<file path="src/rtl/mem_port_arbiter.sv">
// mem_port_arbiter: shares one memory port between IF and DM, DM priority with starvation guard for IF
module mem_port_arbiter #(
  parameter int STARVE_MAX = 3,
  parameter int CNT_W = 2
) (
  input  logic        clk,
  input  logic        rst_n,
  input  logic        if_req,
  input  logic [31:0] if_addr,
  output logic        if_ready,
  output logic [31:0] if_rdata,
  input  logic        dm_req,
  input  logic        dm_we,
  input  logic [31:0] dm_addr,
  input  logic [31:0] dm_wdata,
  output logic        dm_ready,
  output logic [31:0] dm_rdata,
  output logic        mem_en,
  output logic        mem_we,
  output logic [31:0] mem_addr,
  output logic [31:0] mem_wdata,
  input  logic        mem_ack,
  input  logic [31:0] mem_rdata
);
  typedef enum logic [1:0] {IDLE, BUSY_IF, BUSY_DM, DONE} state_t;
  localparam logic [CNT_W-1:0] MAX_CNT = CNT_W'(STARVE_MAX);
  state_t state, state_nx;
  logic [CNT_W-1:0] starve_cnt;
  logic force_if, grant_dm, grant_if, ack_if, ack_dm;
  assign force_if = (starve_cnt == MAX_CNT) & if_req;
  assign grant_dm = (state == IDLE) & dm_req & ~force_if;
  assign grant_if = (state == IDLE) & ~grant_dm & if_req;
  assign ack_if = (state == BUSY_IF) & mem_ack;
  assign ack_dm = (state == BUSY_DM) & mem_ack;
  always_comb begin
    state_nx = state;
    state_nx = (state == IDLE) ? (grant_dm ? BUSY_DM : grant_if ? BUSY_IF : IDLE) :
               (state == DONE) ? IDLE :
               mem_ack ? DONE : state;
  end
  always_ff @(posedge clk) begin
    if (!rst_n) begin
      state <= IDLE;
      starve_cnt <= '0;
      mem_en <= 1'b0;
      mem_we <= 1'b0;
      mem_addr <= '0;
      mem_wdata <= '0;
      if_ready <= 1'b0;
      dm_ready <= 1'b0;
      if_rdata <= '0;
      dm_rdata <= '0;
    end else begin
      state <= state_nx;
      mem_en <= grant_dm | grant_if;
      if (grant_dm) begin
        mem_addr <= dm_addr;
        mem_we <= dm_we;
        mem_wdata <= dm_wdata;
        starve_cnt <= !if_req ? '0 : (starve_cnt == MAX_CNT) ? starve_cnt : starve_cnt + 1'b1;
      end else if (grant_if) begin
        mem_addr <= if_addr;
        mem_we <= 1'b0;
        starve_cnt <= '0;
      end
      if_ready <= ack_if;
      dm_ready <= ack_dm;
      if (ack_if) if_rdata <= mem_rdata;
      if (ack_dm & ~mem_we) dm_rdata <= mem_rdata;
    end
  end
endmodule

</file>
<file path="config.mk">
export PLATFORM = ihp-sg13g2
export DESIGN_NAME = mem_port_arbiter
export DESIGN_NICKNAME = d
export VERILOG_FILES = /design/src/rtl/mem_port_arbiter.sv
export SDC_FILE = /design/constraint.sdc
export NUM_CORES = 1
export LEC_CHECK = 0
export BUFFER_PORTS_ARGS = -buffer_cell sg13g2_buf_2
export CORE_UTILIZATION = 50
export CTS_CLUSTER_SIZE = 5
export DETAILED_ROUTE_END_ITERATION = 10
export PLACE_DENSITY = 0.82
export SLEW_MARGIN = 15
export SYNTH_ARGS = -nofsm -noshare
export SYNTH_HDL_FRONTEND = slang
export SYNTH_SLANG_ARGS = --single-unit
</file>
<file path="constraint.sdc">
create_clock -name clk -period 1.2 [get_ports clk]
set_clock_uncertainty 0.15 [all_clocks]
set_input_delay 0.18 -clock clk [delete_from_list [all_inputs] [get_ports clk]]
set_output_delay 0.18 -clock clk [all_outputs]
set_load 0.01 [all_outputs]
</file>
==> Word-level counts from Yosys, hierarchy flattened <==
Cells that the tools add are included.
{ "word_totals": {"reg_bits": 136, "input_bits": 134, "output_inout_bits": 132, "wordCells": 45} }
{ "classes": {"n_eq_ne": 5, "bitwise": 12, "n_addsub": 1, "mux": 13, "reduce_logical": 4} }
{ "ops": {"columns": ["operator", "n"], "rows": [
  ["2-to-1 mux 32 bit", 2],
  ["2-to-1 mux 2 bit", 8],
  ["bitwise AND 1 bit", 8],
  ["equality test 2 bit, second input constant", 3],
  ["2-to-1 mux 1 bit", 3],
  ["!= test 3 bit, second input constant", 1],
  ["inverter 1 bit", 3],
  ["nonzero test 3 bit", 1],
  ["adder 2 x 1 -> 2 bit, second input constant", 1],
  ["equality test 2 x 1 -> 1 bit, second input constant", 1],
  ["zero test 2 bit", 1],
  ["AND reduction 2 bit", 1],
  ["nonzero test 2 bit", 1],
  ["OR 1 bit", 1]
]} }

==> Longest topological paths before layout <==
{ "depth": {"word_depth": 10, "depth_mapped": 7, "ltp_nobuf": 4} }

==> Least setup slack after synthesis <==
No wires, ideal clock.
{ "synth_timing": {"kind": "register to register", "startpoint": "register state[1]", "endpoint": "register mem_addr[23]", "n_path_buf": 3, "arrival_ps": 786, "setup_time_ps": 120, "period_less_slack_ps": 1057, "path_stages_with_launch": 8, "path_slack_ps": 143, "required_ps": 930, "cell_sequence": "dfrbpq_1 -> nor2_2 -> and3_1 -> buf_2 -> buf_8 -> buf_8 -> nand3_1 -> nand3_1"} }
{ "synth_via": {"elab_chain_cells": 7, "word_cells_on_any_way": 8, "cone_classes": "mux: 1; bitwise: 5; reduce/logical: 2"} }
{ "synth_rtl": {"columns": ["element", "line_no", "rtl"], "rows": [
  ["from (decl)", "27", "state_t state, state_nx;"],
  ["from (signal assigned)", "54", "state <= state_nx;"],
  ["zero test 2 bit (*)", "31, 32", null],
  ["bitwise AND 1 bit (2 in series)", "31", "assign grant_dm = (state == IDLE) & dm_req & ~force_if;"],
  ["inverter 1 bit", "32", "assign grant_if = (state == IDLE) & ~grant_dm & if_req;"],
  ["bitwise AND 1 bit (2 in series)", "32", null],
  ["nonzero test 2 bit (no source line)", null, null],
  ["to (signal assigned)", "57", "mem_addr <= dm_addr;"],
  ["to (signal assigned)", "62", "mem_addr <= if_addr;"],
  ["to (decl)", "20", "output logic [31:0] mem_addr,"]
]} }
Mark *: on every way between the ends. The rest lies on a longest branch, timed or not.
A chain may end at the register's enable or synchronous reset.

==> Final worst setup path <==
{ "layout_timing": {"startpoint": "input if_req", "endpoint": "register mem_wdata[29]"} }
{ "layout_via": {"elab_chain_cells": 3} }
{ "layout_rtl": {"columns": ["element", "line_no", "rtl"], "rows": [
  ["from (decl)", "8", "input logic if_req,"],
  ["bitwise AND 1 bit", "30", "assign force_if = (starve_cnt == MAX_CNT) & if_req;"],
  ["inverter 1 bit", "31", null],
  ["bitwise AND 1 bit", "31", null],
  ["to (signal assigned)", "59", "mem_wdata <= dm_wdata;"],
  ["to (decl)", "21", "output logic [31:0] mem_wdata,"]
]} }
No other way between the ends.

==> metrics.yaml <==
synth:
  synth_largest_area_cell: "sg13g2_dfrbpq_1"
  yosys_warnings: 1
  synth_largest_type_area_fraction_pct: 58.8
  sequential_cell_area_fraction_in_the_yosys_report_pct: 58.8
  netlist_top_cells_area: "sg13g2_dfrbpq_1, sg13g2_nand2_1, sg13g2_a21oi_1"
  yosys_register_bits: 136
  yosys.cell_types.count: 24
  syn-mean-instance-area_sq_um: 17.4
  post_synth_instance_area_sq_um: 11300
  postSynthCellCount: 650
worst_setup_path:
  critical-path-max-stage-delay_ns: 0.44
  worstPathArrival_ns: 1.40
  path_class: "input port to flop"
  cp_data_required_time_ns: 1.29
  worst-path-max-fanout: 7
  ff2ff_setup_slack_ns: -0.07
  endpoint_kind: "flop"
  crit_chain: "dlygate4sd3_1, nand3_1, nand3_1, buf_8, buf_1, nand2_1, a21oi_1"
  cp_slowest_cell: "sg13g2_dlygate4sd3_1"
  crit_top_cell: "sg13g2_nand3_1"
  cp-start-kind: "input port"
sta:
  layout_min_cycle_time_ns: 1.32
  drv_fanout: 1
  timing_worst_slew_pin_value_ns: 0.182
  maxClockFrequency_ghz: 0.760
  report.final.setup_viol: 61
  slew_violations: 0
  worst_slack_ns: -0.115
  fin_crit_sh_pct: 110
  slew_headroom_pct: 92.8
  hold_viol_final: 0
  grt_setup_unrepaired: "true"
final_layout:
  fin_nets: 1425
  finish.cell_count_without_fillers: 1297
  area.sequential_sq_um: 6670
  commonest_cells_after_routing_fill_and_taps_aside: "sg13g2_buf_2, sg13g2_tiehi, sg13g2_dlygate4sd3_1"
  mostFrequentLayoutCell: "sg13g2_buf_2"
  n_fill_cell: 570
  final_layout_size_suffix_gt1_share_pct: 34.0
  design_area_sq_um: 19400
  num_antenna_cells: 0
  area_growth_pct: 71.0
  multi_input_area_sq_um: 4070
placed_design:
  finalWeightedCongestion: 0.615
  numPortBuffers: 265
  post-dp-hpwl_um: 23600
  dpl-instance-area_sq_um: 15300
  post-place-cells: 1094
detailed_routing:
  route.layer.metal2.wl_um: 21800
  drc_errors: 0
  drt-pass1-iter-count: 5
  routed-wl-metal4_um: 6520
  route.vias.total: 8068
  drt-vias-per-instance: 6.22
  wire_per_inst_um: 35.9
  wl_um: 46500
  antenna_violating_nets_post_route: 0
  detail_route.iter0.violations: 1055
  detailroute.wirelength.metal3_um: 18000
clock_network:
  max-clock-path-buffers: 3
  clk_pin_slew_worst_paths_ns: 0.03
  cts_buffers: 49
  clock_sink_count: 136
  cts_htree_levels: 5
  clkLatencyLatePin_ns: 0.37
  root_buffer: "sg13g2_buf_8"
  tritoncts: "built"
floorplan:
  die_height_um: 186
  placeableCoreArea_sq_um: 22100
  floorplan.initialDensity_pct: 51.1
  n_tap_cell: 0
  floorplan.die_area_sq_um: 34400
  dieWidth_um: 186
  fp-row-count: 39
  num_io_pins: 266
global_route:
  grt_first_pass_wirelength_um: 61100
  globalRouteTotalUtil_pct: 16.2
  grt_overflow: 0
  antenna_found_initial: 0
  first_global_vias: 7708
  grt_start_max_net_pins: 17
hold_path:
  hold_class: "input port to flop"
power:
  power.ir.vdd_worst_mv: 14.0
  report.power.total_w: 0.0145
  power.static_leakage_nw: 408
  power_density_nw_per_um2: 751
status:
  failed_checks: "max-fanout violations, negative setup slack"
  run_status: "finished, violations left"
job:
  drv_cap: 0
-- through the flow --
stage	TNS (ns)	utilization, %	hold slack [ns]	worst slack (ns)
floorplan	0	-	0.129	0.143
global placement	0	68.9	0.131	0.0648
detailed placement	0	68.9	0.138	0.0258
CTS	0	85.7	0.00907	0.00360
global route	-1.40	87.4	0.0389	-0.0805
finish	-2.52	87.4	0.0338	-0.115
-- path summary, 6_finish.rpt --
path              cells after the start       endpoint          start
setup / recovery                      7  mem_wdata[29]         if_req
hold / removal                        4   if_rdata[22]        mem_ack
setup reg to reg                      6  mem_wdata[29]  starve_cnt[0]
hold reg to reg                       2   if_rdata[14]   if_rdata[14]
-- cell families (layout without fill, tap and decap cells) --
group,after synthesis,count (layout),synth area share (%)
compound gates,136,136,11.0
buf+inv,63,575,6.02
simple gates,314,314,24.0
flops,136,136,58.8
other cells,1,136,0.0641
-- final cells by class --
type | instances | share of cell area (%)
flip-flops and latches | 136 | 34.5
repair buffers | 517 | 31.4
multi-input cells | 450 | 21.0
clock buffers | 49 | 7.77
tie cells | 136 | 5.10
clock inverters | 8 | 0.225
inverters | 1 | 0.0375
-- metal layers --
metal	vias up	part of all wire [%]	GRT usage, %
Metal1	3504	-	-
Metal2	3771	47	41.5
Metal3	748	39	22.7
Metal4	45	14	2.96
Metal5	-	0.51	0
-- Yosys cell counts --
library cell     number
sg13g2_o21ai_1       32
sg13g2_nand2_2       31
sg13g2_inv_1          1
sg13g2_a21oi_1      100
sg13g2_dfrbpq_1     136
sg13g2_buf_1         32
sg13g2_or2_1          1
sg13g2_a22oi_1        1
sg13g2_nor2b_1        5
sg13g2_a21oi_2        1
sg13g2_nor2_2         2
sg13g2_buf_2         15
sg13g2_nand2_1      135
sg13g2_buf_8         10
sg13g2_tiehi          1
sg13g2_nand3_1       99
sg13g2_nand4_1       32
sg13g2_nor2_1         5
sg13g2_a21o_1         1
sg13g2_nand3b_1       2
sg13g2_and2_1         1
sg13g2_buf_4          5
sg13g2_and3_1         1
sg13g2_a221oi_1       1
-- sequential cells by signal, summed over array words and instances (netlist names) --
register and cells:
dm_rdata 32, if_rdata 32, mem_addr 32, mem_wdata 32
starve_cnt 2, state 2, dm_ready 1, if_ready 1
mem_en 1, mem_we 1
-- critical path, delay by kind of cell --
kind                   cells  cell delay, ns
AND/OR/NAND/NOR            3            0.43
AO/OA/AOI/OAI              1            0.13
buffers and inverters      3            0.68
-- where the power goes --
part / internal, W / switching, W
combinational: 0.000962 / 0.00101
sequential: 0.00657 / 0.000162
clock: 0.00397 / 0.00186
-- timing repair --
action | 4_1_cts | 5_1_grt
hold buffers | 132 | 0
setup endpoints to repair | 1 | 97
hold endpoints to repair | 132 | 0
pin swaps | 0 | 27
setup buffers | 0 | 15
gates resized for setup | 3 | 55
(Power assumes the default switching activity.)
